<file path="src/rtl/mem_ctrl_pkg.sv">
// Shared types and default parameters for the memory stream sequencer.
package mem_ctrl_pkg;

    localparam int unsigned DEF_ADDR_W  = 8;
    localparam int unsigned DEF_DATA_W  = 32;
    localparam int unsigned DEF_RD_BASE = 0;
    localparam int unsigned DEF_WR_BASE = 64;
    localparam int unsigned DEF_MAX_LEN = 64;

    typedef enum logic [1:0] {
        IDLE   = 2'd0,
        STREAM = 2'd1,
        DRAIN  = 2'd2,
        DONE   = 2'd3
    } state_e;

endpackage

</file>
<file path="src/rtl/mem_stream_ctrl_if.sv">
// Memory port plus operand/result handshakes between controller, memory and datapath.
interface mem_stream_ctrl_if
    import mem_ctrl_pkg::*;
#(
    parameter int unsigned ADDR_W = DEF_ADDR_W,
    parameter int unsigned DATA_W = DEF_DATA_W
);
    logic [ADDR_W-1:0] mem_rd_adr;
    logic [DATA_W-1:0] mem_rd_data;
    logic              mem_wr_en;
    logic [ADDR_W-1:0] mem_wr_adr;
    logic [DATA_W-1:0] mem_wr_data;
    logic              out_valid;
    logic [DATA_W-1:0] out_data;
    logic              out_ready;
    logic              in_valid;
    logic [DATA_W-1:0] in_data;
    logic              in_ready;

    modport master (
        output mem_rd_adr, mem_wr_en, mem_wr_adr, mem_wr_data, out_valid, out_data, in_ready,
        input  mem_rd_data, out_ready, in_valid, in_data
    );

    modport slave (
        input  mem_rd_adr, mem_wr_en, mem_wr_adr, mem_wr_data, out_valid, out_data, in_ready,
        output mem_rd_data, out_ready, in_valid, in_data
    );
endinterface

</file>
<file path="src/rtl/beat_counter.sv">
// Up-counter of accepted beats with terminal compares and a base-offset memory address.
module beat_counter #(
    parameter int unsigned CNT_W  = 9,
    parameter int unsigned ADDR_W = 8,
    parameter int unsigned BASE   = 0
) (
    input  logic              clk,
    input  logic              rst_n,
    input  logic              clr_i,
    input  logic              en_i,
    input  logic [CNT_W-1:0]  limit_i,
    output logic [ADDR_W-1:0] adr_o,
    output logic              below_o,
    output logic              last_o
);
    logic [CNT_W-1:0] cnt_d, cnt_q;

    always_comb begin
        cnt_d = cnt_q;
        if (clr_i) begin
            cnt_d = '0;
        end else if (en_i) begin
            cnt_d = cnt_q + CNT_W'(1);
        end
    end

    always_ff @(posedge clk or negedge rst_n) begin
        if (!rst_n) begin
            cnt_q <= '0;
        end else begin
            cnt_q <= cnt_d;
        end
    end

    // Address wraps modulo 2^ADDR_W; the extra count bit only serves the compares.
    assign adr_o   = ADDR_W'(BASE) + cnt_q[ADDR_W-1:0];
    assign below_o = cnt_q < limit_i;
    assign last_o  = (cnt_q + CNT_W'(1)) == limit_i;
endmodule

</file>
<file path="src/rtl/mem_stream_ctrl.sv">
// Streams len words from RD_BASE to the datapath and writes the returned results at WR_BASE.
module mem_stream_ctrl
    import mem_ctrl_pkg::*;
#(
    parameter int unsigned ADDR_W  = DEF_ADDR_W,
    parameter int unsigned DATA_W  = DEF_DATA_W,
    parameter int unsigned RD_BASE = DEF_RD_BASE,
    parameter int unsigned WR_BASE = DEF_WR_BASE,
    parameter int unsigned MAX_LEN = DEF_MAX_LEN
) (
    input  logic              clk,
    input  logic              rst_n,
    input  logic              start,
    input  logic [ADDR_W-1:0] len,
    output logic              busy,
    output logic              done,
    mem_stream_ctrl_if.master bus
);
    localparam int unsigned CNT_W = ADDR_W + 1;

    state_e           state_q, state_d;
    logic [CNT_W-1:0] len_q, len_d, len_clamped;
    logic             cnt_clr, rd_beat, wr_beat;
    logic             rd_below, rd_last, wr_below, wr_last, wr_finishing;
    logic             streaming, active;
    logic [ADDR_W-1:0] rd_adr, wr_adr;
    logic [DATA_W-1:0] operand_word, result_word;

    assign len_clamped = ({1'b0, len} > CNT_W'(MAX_LEN)) ? CNT_W'(MAX_LEN) : {1'b0, len};

    assign streaming = (state_q == STREAM);
    assign active    = streaming || (state_q == DRAIN);

    assign bus.out_valid = streaming && rd_below;
    assign bus.in_ready  = active && wr_below;
    assign rd_beat       = bus.out_valid && bus.out_ready;
    assign wr_beat       = bus.in_valid && bus.in_ready;

    // Result side completes this cycle, either already full or taking its final beat now.
    assign wr_finishing = !wr_below || (wr_beat && wr_last);

    assign operand_word    = bus.mem_rd_data;
    assign result_word     = bus.in_data;
    assign bus.out_data    = operand_word;
    assign bus.mem_rd_adr  = rd_adr;
    assign bus.mem_wr_en   = wr_beat;
    assign bus.mem_wr_adr  = wr_adr;
    assign bus.mem_wr_data = result_word;

    assign busy = active;
    assign done = (state_q == DONE);

    beat_counter #(
        .CNT_W  (CNT_W),
        .ADDR_W (ADDR_W),
        .BASE   (RD_BASE)
    ) u_rd_cnt (
        .clk     (clk),
        .rst_n   (rst_n),
        .clr_i   (cnt_clr),
        .en_i    (rd_beat),
        .limit_i (len_q),
        .adr_o   (rd_adr),
        .below_o (rd_below),
        .last_o  (rd_last)
    );

    beat_counter #(
        .CNT_W  (CNT_W),
        .ADDR_W (ADDR_W),
        .BASE   (WR_BASE)
    ) u_wr_cnt (
        .clk     (clk),
        .rst_n   (rst_n),
        .clr_i   (cnt_clr),
        .en_i    (wr_beat),
        .limit_i (len_q),
        .adr_o   (wr_adr),
        .below_o (wr_below),
        .last_o  (wr_last)
    );

    always_comb begin
        state_d = state_q;
        len_d   = len_q;
        cnt_clr = 1'b0;
        unique case (state_q)
            IDLE: begin
                if (start) begin
                    cnt_clr = 1'b1;
                    len_d   = len_clamped;
                    state_d = (len_clamped == '0) ? DONE : STREAM;
                end
            end
            STREAM: begin
                if (rd_beat && rd_last) begin
                    state_d = wr_finishing ? DONE : DRAIN;
                end
            end
            DRAIN: begin
                if (wr_finishing) begin
                    state_d = DONE;
                end
            end
            DONE: state_d = IDLE;
            default: state_d = IDLE;
        endcase
    end

    always_ff @(posedge clk or negedge rst_n) begin
        if (!rst_n) begin
            state_q <= IDLE;
            len_q   <= '0;
        end else begin
            state_q <= state_d;
            len_q   <= len_d;
        end
    end
endmodule
</file>
<file path="src/flat_wrapper.sv">
// flat-port wrapper written by rule: the top's interface ports become plain ports
module mem_stream_ctrl_flat import mem_ctrl_pkg::*;
#(
    parameter int unsigned ADDR_W  = DEF_ADDR_W,
    parameter int unsigned DATA_W  = DEF_DATA_W,
    parameter int unsigned RD_BASE = DEF_RD_BASE,
    parameter int unsigned WR_BASE = DEF_WR_BASE,
    parameter int unsigned MAX_LEN = DEF_MAX_LEN
)
  (clk, rst_n, start, len, busy, done, bus_mem_rd_adr, bus_mem_wr_en, bus_mem_wr_adr, bus_mem_wr_data, bus_out_valid, bus_out_data, bus_in_ready, bus_mem_rd_data, bus_out_ready, bus_in_valid, bus_in_data);
  mem_stream_ctrl_if #(.ADDR_W(ADDR_W), .DATA_W(DATA_W)) bus_i ();
  input  logic clk;
  input  logic rst_n;
  input  logic start;
  input  logic [ADDR_W-1:0] len;
  output logic busy;
  output logic done;
  output wire logic [$bits(bus_i.mem_rd_adr)-1:0] bus_mem_rd_adr;
  output wire logic [$bits(bus_i.mem_wr_en)-1:0] bus_mem_wr_en;
  output wire logic [$bits(bus_i.mem_wr_adr)-1:0] bus_mem_wr_adr;
  output wire logic [$bits(bus_i.mem_wr_data)-1:0] bus_mem_wr_data;
  output wire logic [$bits(bus_i.out_valid)-1:0] bus_out_valid;
  output wire logic [$bits(bus_i.out_data)-1:0] bus_out_data;
  output wire logic [$bits(bus_i.in_ready)-1:0] bus_in_ready;
  input wire logic [$bits(bus_i.mem_rd_data)-1:0] bus_mem_rd_data;
  input wire logic [$bits(bus_i.out_ready)-1:0] bus_out_ready;
  input wire logic [$bits(bus_i.in_valid)-1:0] bus_in_valid;
  input wire logic [$bits(bus_i.in_data)-1:0] bus_in_data;
  assign bus_mem_rd_adr = bus_i.mem_rd_adr;
  assign bus_mem_wr_en = bus_i.mem_wr_en;
  assign bus_mem_wr_adr = bus_i.mem_wr_adr;
  assign bus_mem_wr_data = bus_i.mem_wr_data;
  assign bus_out_valid = bus_i.out_valid;
  assign bus_out_data = bus_i.out_data;
  assign bus_in_ready = bus_i.in_ready;
  assign bus_i.mem_rd_data = bus_mem_rd_data;
  assign bus_i.out_ready = bus_out_ready;
  assign bus_i.in_valid = bus_in_valid;
  assign bus_i.in_data = bus_in_data;
  mem_stream_ctrl #(.ADDR_W(ADDR_W), .DATA_W(DATA_W), .RD_BASE(RD_BASE), .WR_BASE(WR_BASE), .MAX_LEN(MAX_LEN)) u_core (.clk(clk), .rst_n(rst_n), .start(start), .len(len), .busy(busy), .done(done), .bus(bus_i));
endmodule
</file>
<file path="config.mk">
export PLATFORM = asap7
export DESIGN_NAME = mem_stream_ctrl_flat
export DESIGN_NICKNAME = d
export VERILOG_FILES = /design/src/rtl/mem_ctrl_pkg.sv /design/src/rtl/mem_stream_ctrl_if.sv /design/src/rtl/beat_counter.sv /design/src/rtl/mem_stream_ctrl.sv /design/src/flat_wrapper.sv
export SDC_FILE = /design/constraint.sdc
export NUM_CORES = 1
export LEC_CHECK = 0
export BUFFER_PORTS_ARGS = -buffer_cell BUFx2_ASAP7_75t_R
export CAP_MARGIN = 5
export CORE_ASPECT_RATIO = 0.5
export CORE_UTILIZATION = 50
export CORNER = WC
export DETAILED_ROUTE_END_ITERATION = 7
export PLACE_DENSITY = 0.95
export SYNTH_ARGS = -nofsm -noshare
export SYNTH_HDL_FRONTEND = slang
export SYNTH_SLANG_ARGS = --single-unit
</file>
<file path="constraint.sdc">
# times in ps, capacitances in fF
create_clock -name clk -period 1180 [get_ports clk]
set_clock_uncertainty 15 [all_clocks]
set_input_delay 118 -clock clk [delete_from_list [all_inputs] [get_ports clk]]
set_output_delay 118 -clock clk [all_outputs]
set_load 1 [all_outputs]
</file>
==> impl_results.md, run 1 <==
- Outcome: complete, no violations
- Chain of cells forming the critical path: INVx1, OA211x2, OAI21x1, AO22x1, AOI211x1, BUFx2
- Clock Path Buffers: 2
- Worst-path maximum fanout: 11
- Post-Route WL: 669 um
- Period utilisation layout: 0.5912
- Simple-Gate Fraction of Synth Area: 0.2279
- Peak VDD IR: 1374 uV
- Final Hold Vio Count: 0
- Die width: 13.92 um
- Clock transition at path regs: 43 ps
- Height of the die: 7.958 um
- M2 WL: 201 um
- Gp weighted congestion: 0.5745
- Total gr overflow: 0
- Slew headroom: 0.2885
- Row Count: 21
- GR peak layer: M3
- WP data arrival: 565 ps
- Xor/xnor share of the synthesized area: 0.08665
- Hold Crit Class: in2async
- Ports: 162
- YS warnings: 1
- CTS tree: built
- Distinct cells, synth: 31
- Combinational family with the most area after synthesis: simple AND/OR/NAND/NOR gates
- Final nets: 363
- Cell family with most CP delay: compound AO/OA/AOI/OAI gates
- Most common cell in the netlist: BUFx2
- I/O Buffers: 33
- CP Class: reg2out
- Crit. End Element: primary output
- Post-Syn Area: 35.50 sq um
- Drt first pass iters: 3
- Clock sink count: 27
- Wire length on M4: 90 um
- M4 usage: 0.02246
- M2 global-route usage: 0.1431
- Minimum clock period: 697.7 ps
- Critical-path top delay cell: DFFASRHQNx1
- Number of buffers created by CTS: 3
- Sequential cell area: 10.24 sq um
- Number of H-tree levels: 1
- Cts hold-fix bufs: 0
- Largest net degree at the start of global routing: 28
- Number of max-cap violations: 0
- Adder-Cell Fraction of Synth Area: 0.003696
- Final HPWL DP: 503.4 um
- Synth-to-Final Area Change: -3.531%
- Asr flop ratio synth: 1.000
- DRC: 0
- PwrDens: 4476 mW/mm^2
- GR Util All Layers: 0.07451
- Max frequency: 1433 MHz
- Synth top area share: 0.2883
- Average routed wire per standard cell: 2.046 um
- M3 Use GR: 0.1558
- Die area: 110.7 sq um
- Seq cells post-synth: 27
- Post-Syn Instances: 310
- Starting density of the core: 0.5270
- Max-slew violations: 0
- Post-CTS resize count: 0
- Slew @ Worst Pin: 227.7 ps
- Top FF cell, synth: DFFASRHQNx1
- Share of layout cells above drive strength 1: 0.2842
- Routed wl M3: 313 um
- RSZ-0062 raised after global routing: no
- First-pass GRT wire length: 1.061 mm
- Vias in the first global route: 2262
- Buf+Inv Stages, Crit Path: 2
- Sequential-to-total area share from yosys stat: 0.2883
- Setup crit start kind: flip-flop
- Syn avg cell area: 0.1145 sq um
- Pleak: 334.7 nW
- Clk Latency, worst-skew pair: 80 ps
- Starting DRT DRC Count: 41
- Postcts setup bufs: 0
- Root buf cell: BUFx4
- Largest area contributor in the netlist: DFFASRHQNx1
- CP max stage delay: 129 ps
- Filler instances: 277
- Top area cells in the synthesized netlist: DFFASRHQNx1, BUFx2, XNOR2x2, AND3x1, AO21x1
- Required @ worst endpoint: 1047 ps
- Layout Utilization: 0.5084
- Via count: 2423
- Core box area: 67.36 sq um
- Multi-input logic area: 17.20 sq um
- # diodes: 0
- Compound-Gate Fraction of Synth Area: 0.1663
- Total negative slack: 0 ps
- Final ANT Viol Nets: 0
- Final setup viols: 0
- Via density per instance: 7.410
- Post-synth top cells: BUFx2, INVx1, DFFASRHQNx1, AND3x1, AO21x1
power breakdown:
part / switching [mW] / total [mW] / internal (mW)
logic: 0.0415 / 0.0943 / 0.0526
registers: 0.0152 / 0.0461 / 0.0308
clock network: 0.00654 / 0.0129 / 0.00639
total: 0.0632 / 0.153 / 0.0897
sequential cells by signal, indices dropped and copies added, names as in the netlist:
signal / count
u_core.state_q: 2
u_core.u_wr_cnt.cnt_q: 9
u_core.len_q: 7
u_core.u_rd_cnt.cnt_q: 9
cells by family (layout without fill, tap and decap cells):
group / Yosys count / after routing
XOR/XNOR: 19 / 19
other: 1 / 27
AO/OA/AOI/OAI: 51 / 51
flip-flops: 27 / 27
AND/OR/NAND/NOR: 89 / 89
adder cells (fa/ha/maj): 1 / 1
buffers and inverters: 122 / 71
layout make-up:
class                   count  share of cell area
well taps                  42             0.03576
multi-input cells         160              0.5023
repair buffers             33             0.07024
inverters                  34             0.04342
clock buffers               4             0.01490
tie cells                  27             0.03448
flip-flops and latches     27              0.2989
cells in the final DEF, fill, tap and decap left out, types with 8 or more instances in the layout:
cell type	n
XNOR2x2	15
OR3x1	16
TIEHIx1	27
INVx1	34
AND2x2	8
BUFx2	33
NAND2x1	14
AO21x1	19
DFFASRHQNx1	27
AND3x1	21
NOR2x1	14
final timing paths:
kind                                                      startpoint                                    to  slack, ps  cells after the start
worst max-delay path                     u_core.len_q[1]$_DFFE_PN0P_                         bus_mem_wr_en        482                      6
worst min-delay path                                           rst_n  u_core.u_rd_cnt.cnt_q[0]$_DFFE_PN0P_         45                      1
worst max register to register           u_core.len_q[4]$_DFFE_PN0P_  u_core.u_wr_cnt.cnt_q[2]$_DFFE_PN0P_        565                      8
worst min register to register  u_core.u_rd_cnt.cnt_q[8]$_DFFE_PN0P_  u_core.u_rd_cnt.cnt_q[8]$_DFFE_PN0P_         80                      1
max in group asynchronous                                      rst_n  u_core.u_rd_cnt.cnt_q[5]$_DFFE_PN0P_       1055                      1
min in group clk                                              len[6]           u_core.len_q[1]$_DFFE_PN0P_         64                      3
layer usage:
layer | up-vias | share of wire
M1 | 861 | -
M2 | 1206 | 0.30
M3 | 226 | 0.47
M4 | 128 | 0.13
M5 | 2 | 0.096
M6 | 0 | 0
M7 | - | 0
stage by stage:
| step | setup WS, ps | cell area [sq um] | hold slack [ps] | power, mW | instances |
|---|---|---|---|---|---|
| 2_1_floorplan | 648.6 | 36.64 | 74.75 | 0.1325 | 336 |
| 3_3_place_gp | 588.8 | 33.74 | 79.59 | 0.1377 | 323 |
| 3_5_place_dp | 573.2 | 33.74 | 79.90 | 0.1397 | 323 |
| 4_1_cts | 486.9 | 34.25 | 49.28 | 0.1530 | 327 |
| 5_1_grt | 463.6 | 34.25 | 48.03 | 0.1590 | 327 |
| 6_report | 482.3 | 34.25 | 45.12 | 0.1533 | 327 |
(Power assumes the default switching activity.)
==> run 2: changes to the inputs <==
--- a/config.mk
+++ b/config.mk
@@ -5,13 +5,14 @@
 export SDC_FILE = /design/constraint.sdc
 export NUM_CORES = 1
 export LEC_CHECK = 0
+export ABC_AREA = 1
 export BUFFER_PORTS_ARGS = -buffer_cell BUFx2_ASAP7_75t_R
 export CAP_MARGIN = 5
 export CORE_ASPECT_RATIO = 0.5
-export CORE_UTILIZATION = 50
+export CORE_UTILIZATION = 43
 export CORNER = WC
 export DETAILED_ROUTE_END_ITERATION = 7
-export PLACE_DENSITY = 0.95
+export PLACE_DENSITY = 0.86
 export SYNTH_ARGS = -nofsm -noshare
 export SYNTH_HDL_FRONTEND = slang
 export SYNTH_SLANG_ARGS = --single-unit
==> constraint.sdc (replaced) <==
# times in ps, capacitances in fF
create_clock -name clk -period 639 [get_ports clk]
set_clock_uncertainty 15 [all_clocks]
set_input_delay 63.9 -clock clk [delete_from_list [all_inputs] [get_ports clk]]
set_output_delay 63.9 -clock clk [all_outputs]
set_load 1 [all_outputs]
==> impl_results.md, run 2 <==
- Asr flop ratio synth: 1.000 (unchanged)
- R2R depth: 7 (-1)
- Filler instances: 404 (+46%)
- YS warnings: 1 (unchanged)
- Clock transition at path regs: 48 ps (+5 ps)
- M2 WL: 217 um (+8.0%)
- Compound-Gate Fraction of Synth Area: 0.1639 (-0.002456)
- Critical Path Start: u_core.u_wr_cnt.cnt_q[1]$_DFFE_PN0P_
- RR Startpoint: u_core.u_wr_cnt.cnt_q[1]$_DFFE_PN0P_
- Clk Latency, worst-skew pair: 81 ps (+2 ps)
- Total gr overflow: 0 (unchanged)
- RSZ-0062 raised after global routing: no
- Setup crit start kind: flip-flop
- HP Start: bus_out_ready
- Via density per instance: 6.942 (-6.3%)
- Max-slew violations: 0 (unchanged)
- Top area cells in the synthesized netlist: DFFASRHQNx1, BUFx2, NOR2x1, XOR2x2, NAND2x1
- Number of buffers created by CTS: 3 (unchanged)
- Final ANT Viol Nets: 0 (unchanged)
- WP data arrival: 505 ps (-59 ps)
- Wire length on M4: 64 um (-29%)
- Gp weighted congestion: 0.5541 (-3.6%)
- GR Util All Layers: 0.05850 (-0.01601)
- Hold Path Depth: 2
- Via count: 2527 (+4.3%)
- Routed wl M3: 323 um (+3.2%)
- # diodes: 0 (unchanged)
- Starting density of the core: 0.4548 (-0.07220)
- Synth-to-Final Area Change: -4.452%
- Most common cell after layout, fill and taps aside: BUFx2
- Combinational family with the most area after synthesis: simple AND/OR/NAND/NOR gates
- Drt first pass iters: 4 (+1)
- PwrDens: 6197 mW/mm^2 (+38%)
- Die area: 137.8 sq um (+24%)
- Final Hold Vio Count: 0 (unchanged)
- Syn avg cell area: 0.1161 sq um (+1.4%)
- Worst-path maximum fanout: 8 (-3)
- I/O Buffers: 33 (unchanged)
- Xor/xnor share of the synthesized area: 0.08212 (-0.004536)
- Clock Path Buffers: 2 (unchanged)
- Row Count: 24 (+14%)
- Starting DRT DRC Count: 17 (-59%)
- Minimum clock period: 584.4 ps
- Reg-to-Reg End: u_core.u_wr_cnt.cnt_q[6]$_DFFE_PN0P_
- Slew headroom: 0.4207 (+0.1322)
- WHS: 1.771 ps (-43.35 ps)
- Crit. End Element: primary output
- Number of max-cap violations: 0 (unchanged)
- Sequential cell area: 10.24 sq um (unchanged)
- Hold path endpoint: u_core.u_rd_cnt.cnt_q[1]$_DFFE_PN0P_
- R2R Setup Slk: 106 ps (-459 ps)
- Share of layout cells above drive strength 1: 0.2848 (+0.0005996)
- Top FF cell, synth: DFFASRHQNx1
- Number of H-tree levels: 1 (unchanged)
- Vias in the first global route: 2230 (-1.4%)
- Post-Route WL: 649 um (-3.0%)
- Seq cells post-synth: 27 (unchanged)
- Max frequency: 1711 MHz
- Final nets: 394 (+8.5%)
- Die width: 15.63 um (+12%)
- Most frequent cells in the layout: BUFx2, INVx1, NOR2x1
- Multi-input logic area: 20.03 sq um (+16%)
- Root buf cell: BUFx4
- Slew @ Worst Pin: 185.4 ps (-42.31 ps)
- Peak VDD IR: 1884 uV (+37%)
- Post-CTS resize count: 0 (unchanged)
- Most common cell in the netlist: BUFx2
- First-pass GRT wire length: 1.051 mm (-0.94%)
- Post-Syn Instances: 344 (+11%)
- Total negative slack: 0 ps (unchanged)
- Outcome: complete, no violations
- Height of the die: 8.816 um (+11%)
- Average routed wire per standard cell: 1.783 um (-13%)
- Clock sink count: 27 (unchanged)
- CP Class: reg2out
- Simple-Gate Fraction of Synth Area: 0.2522 (+0.02426)
- Leading registers by flop count: u_core.u_rd_cnt.cnt_q (9), u_core.u_wr_cnt.cnt_q (9), u_core.len_q (7)
- Largest area contributor in the netlist: DFFASRHQNx1
- Post-synth top cells: BUFx2, INVx1, NOR2x1, DFFASRHQNx1, NAND2x1
- CTS tree: built
- Final Power: 0.2365 mW (+54%)
- Required @ worst endpoint: 560 ps (-487 ps)
- Hold Crit Class: in2reg
- DRC: 0 (unchanged)
- Pleak: 408.7 nW (+22%)
- Synth top area share: 0.2562 (-0.03209)
- Core box area: 87.83 sq um (+30%)
- Post-Syn Area: 39.95 sq um (+13%)
- Final setup viols: 0 (unchanged)
- Period utilisation layout: 0.9145
- Adder-Cell Fraction of Synth Area: 0.003285 (-0.0004114)
- Final HPWL DP: 522.1 um (+3.7%)
- Distinct cells, synth: 37 (+19%)
- Ports: 162 (unchanged)
- Largest net degree at the start of global routing: 28 (unchanged)
- Sequential-to-total area share from yosys stat: 0.2562 (-0.03209)
## run 2: cells by family after synthesis
group / Yosys count
AND/OR/NAND/NOR: 100
XOR/XNOR: 20
adder cells (fa/ha/maj): 1
flip-flops: 27
other: 1
AO/OA/AOI/OAI: 57
buffers and inverters: 138
## run 2: worst max path at each step
stage | cells after the start | slack [ps] | endpoint
2_1_floorplan | 10 | 153 | u_core.state_q[0]$_DFFE_PN0P_
3_3_place_gp | 11 | 121 | u_core.state_q[0]$_DFFE_PN0P_
3_5_place_dp | 11 | 106 | u_core.state_q[1]$_DFFE_PN0P_
4_1_cts | 5 | 54 | bus_mem_wr_en
5_1_grt | 5 | 40 | bus_mem_wr_en
6_report | 5 | 55 | bus_mem_wr_en
## run 2: through the flow
stage	cell area, sq um	cells	util	worst slack [ps]
2_1_floorplan	41.09	370	-	152.9
3_3_place_gp	37.37	356	0.4255	121.2
3_5_place_dp	37.37	356	0.4255	105.8
4_1_cts	38.10	363	0.4338	53.66
5_1_grt	38.17	364	0.4346	40.49
6_report	38.17	364	0.4346	54.64
## run 2: worst max-delay path, stage by stage, from the launching register on
cell and delay (ps):
DFFASRHQNx1 152, XOR2x2 75, AOI211x1 21, NAND3x1 46, AND4x2 86, BUFx2 43
## run 2: final cells by class
class	count	area share
Sequential cell	27	0.2681
Multi-Input combinational cell	178	0.5248
Tap cell	48	0.03667
Tie cell	27	0.03094
Inverter	41	0.05157
Clock buffer	4	0.01337
Timing Repair Buffer	39	0.07448
## run 2: metal layers
layer  vias up  GRT usage  share of wire
M4         100    0.01169          0.099
M2        1302     0.1263           0.33
M5           2    0.02568          0.066
M6           0  0.0004695              0
M7           -          0              0
M1         914          -              -
M3         209     0.1203           0.50
## run 2: timing repair
item	4_1_cts	5_1_grt
hold buffers	3	1
endpoints found under the hold margin	29	1
setup buffers	0	0
endpoints found under the setup margin	0	0
## run 2: power by group
| group | switching (mW) | total (mW) | internal (mW) |
|---|---|---|---|
| Combinational | 0.0847 | 0.150 | 0.0652 |
| Clock | 0.0122 | 0.0240 | 0.0118 |
| Sequential | 0.0198 | 0.0623 | 0.0425 |
==> run 3: changes to the inputs <==
--- a/config.mk
+++ b/config.mk
@@ -5,11 +5,10 @@
 export SDC_FILE = /design/constraint.sdc
 export NUM_CORES = 1
 export LEC_CHECK = 0
-export ABC_AREA = 1
 export BUFFER_PORTS_ARGS = -buffer_cell BUFx2_ASAP7_75t_R
 export CAP_MARGIN = 5
 export CORE_ASPECT_RATIO = 0.5
-export CORE_UTILIZATION = 43
+export CORE_UTILIZATION = 42
 export CORNER = WC
 export DETAILED_ROUTE_END_ITERATION = 7
 export PLACE_DENSITY = 0.86
==> impl_results.md, run 3 (synthesis results as in run 1) <==
- Total gr overflow: 0 (unchanged)
- Gp weighted congestion: 0.5298 (-4.4%)
- Number of H-tree levels: 1 (unchanged)
- Max-slew violations: 0 (unchanged)
- Most common cell after layout, fill and taps aside: BUFx2
- Leading registers by flop count: u_core.u_rd_cnt.cnt_q (9), u_core.u_wr_cnt.cnt_q (9), u_core.len_q (7)
- Post-Route WL: 619 um (-4.6%)
- Multi-input logic area: 17.20 sq um (-14%)
- CTS tree: built
- Final ANT Viol Nets: 0 (unchanged)
- Average routed wire per standard cell: 1.842 um (+3.3%)
- Height of the die: 8.501 um (-3.6%)
- Starting density of the core: 0.4411 (-0.01373)
- Hold Crit Class: in2reg
- Slew @ Worst Pin: 222.4 ps (+37.03 ps)
- Filler instances: 401 (-0.74%)
- Clock Path Buffers: 2 (unchanged)
- WP data arrival: 495 ps (-10 ps)
- Postcts setup bufs: 0 (unchanged)
- Peak VDD IR: 2821 uV (+50%)
- Total negative slack: 0 ps (unchanged)
- Drt first pass iters: 4 (unchanged)
- Core box area: 80.48 sq um (-8.4%)
- Die width: 15.00 um (-4.0%)
- Clock transition at path regs: 43 ps (-5 ps)
- Most frequent cells in the layout: BUFx2, INVx1, DFFASRHQNx1, TIEHIx1, AND3x1
- Required @ worst endpoint: 560 ps (about the same)
- Final HPWL DP: 488.7 um (-6.4%)
- Synth-to-Final Area Change: -2.504%
- Outcome: complete, no violations
- Number of max-cap violations: 0 (unchanged)
- Final Hold Vio Count: 0 (unchanged)
- Via density per instance: 7.098 (+2.2%)
- Final setup viols: 0 (unchanged)
- PwrDens: 8058 mW/mm^2 (+30%)
- Max frequency: 1742 MHz (+1.8%)
- First-pass GRT wire length: 992 um (-5.6%)
- Die area: 127.5 sq um (-7.5%)
- Starting DRT DRC Count: 46 (+29)
- Post-route insts no fill: 336 (-7.7%)
- RSZ-0062 raised after global routing: no
- Number of buffers created by CTS: 3 (unchanged)
- Root buf cell: BUFx4
- Number of placed instances, taps included: 331 (-7.0%)
- Final nets: 368 (-6.6%)
- Pleak: 337.3 nW (-17%)
- Setup crit start kind: flip-flop
- Sequential cell area: 10.24 sq um (unchanged)
- Clock sink count: 27 (unchanged)
- Clk Latency, worst-skew pair: 81 ps (about the same)
- Row Count: 23 (-4.2%)
- I/O Buffers: 33 (unchanged)
- Post-CTS resize count: 0 (unchanged)
- Vias in the first global route: 2216 (-0.63%)
- Minimum clock period: 574.1 ps (-10.24 ps)
- Slew headroom: 0.3050 (-0.1157)
- Via count: 2385 (-5.6%)
- Ports: 162 (unchanged)
- GR Util All Layers: 0.06058 (+0.002082)
- Worst-path maximum fanout: 6 (-2)
- Period utilisation layout: 0.8985 (-0.01603)
- Largest net degree at the start of global routing: 28 (unchanged)
- Share of layout cells above drive strength 1: 0.2966 (+0.01174)
- CP Class: reg2out
- Crit. End Element: primary output
- # diodes: 0 (unchanged)
- DRC: 0 (unchanged)
run 3: stage by stage:
step | setup WS, ps | hold WS (ps) | area, sq um | utilization | total power, mW
floorplan | 107.6 | 20.65 | 36.64 | - | 0.2443
global placement | 94.88 | 80.65 | 34.15 | 0.4243 | 0.2581
detailed placement | 88.22 | 81.53 | 34.15 | 0.4243 | 0.2601
CTS | 61.95 | 6.772 | 34.61 | 0.4301 | 0.2800
global route | 43.31 | 6.839 | 34.61 | 0.4301 | 0.2904
finish | 64.88 | 7.141 | 34.61 | 0.4301 | 0.2789
run 3: worst max-delay path, cell delays in order, from the launching register on:
cell	delay (ps)
DFFASRHQNx1	128
INVx1	57
OA211x2	59
OAI21x1	15
AO22x1	52
AOI211x1	55
BUFx2	48
run 3: power breakdown:
part           switching, mW  internal, mW  leakage [nW]
combinational         0.0787        0.0990           271
clock                 0.0124       0.00734          6.36
sequential            0.0243        0.0568          60.1
run 3: repair_timing:
action                                 CTS  global route
endpoints found under the hold margin   27             0
setup endpoints to repair                0             0
hold buffers                             1             0
run 3: final timing paths:
path	start	end	slack (ps)	cells past startpoint
min in group asynchronous	rst_n	u_core.u_rd_cnt.cnt_q[0]$_DFFE_PN0P_	16	2
max in group asynchronous	rst_n	u_core.u_wr_cnt.cnt_q[6]$_DFFE_PN0P_	551	2
worst min-delay path	len[6]	u_core.len_q[1]$_DFFE_PN0P_	7	3
worst max register to register	u_core.u_rd_cnt.cnt_q[4]$_DFFE_PN0P_	u_core.u_rd_cnt.cnt_q[2]$_DFFE_PN0P_	82	8
worst max-delay path	u_core.len_q[1]$_DFFE_PN0P_	bus_mem_wr_en	65	6
worst min register to register	u_core.u_rd_cnt.cnt_q[8]$_DFFE_PN0P_	u_core.u_rd_cnt.cnt_q[8]$_DFFE_PN0P_	81	1
run 3: routing by layer:
metal	wire length [um]	up-vias	track usage
M1	-	871	-
M2	208	1204	0.1204
M3	291	181	0.1224
M4	62	125	0.01385
M5	57	4	0.04132
M6	0	0	0.0009790
M7	0	-	0
run 3: cell type report:
cell class / count / share of cell area
Tie cell: 27 / 0.03412
Inverter: 34 / 0.04297
Tap cell: 46 / 0.03875
Multi-Input combinational cell: 160 / 0.4971
Timing Repair Buffer: 38 / 0.08003
Clock buffer: 3 / 0.008846
Sequential cell: 27 / 0.2957
Clock inverter: 1 / 0.002527
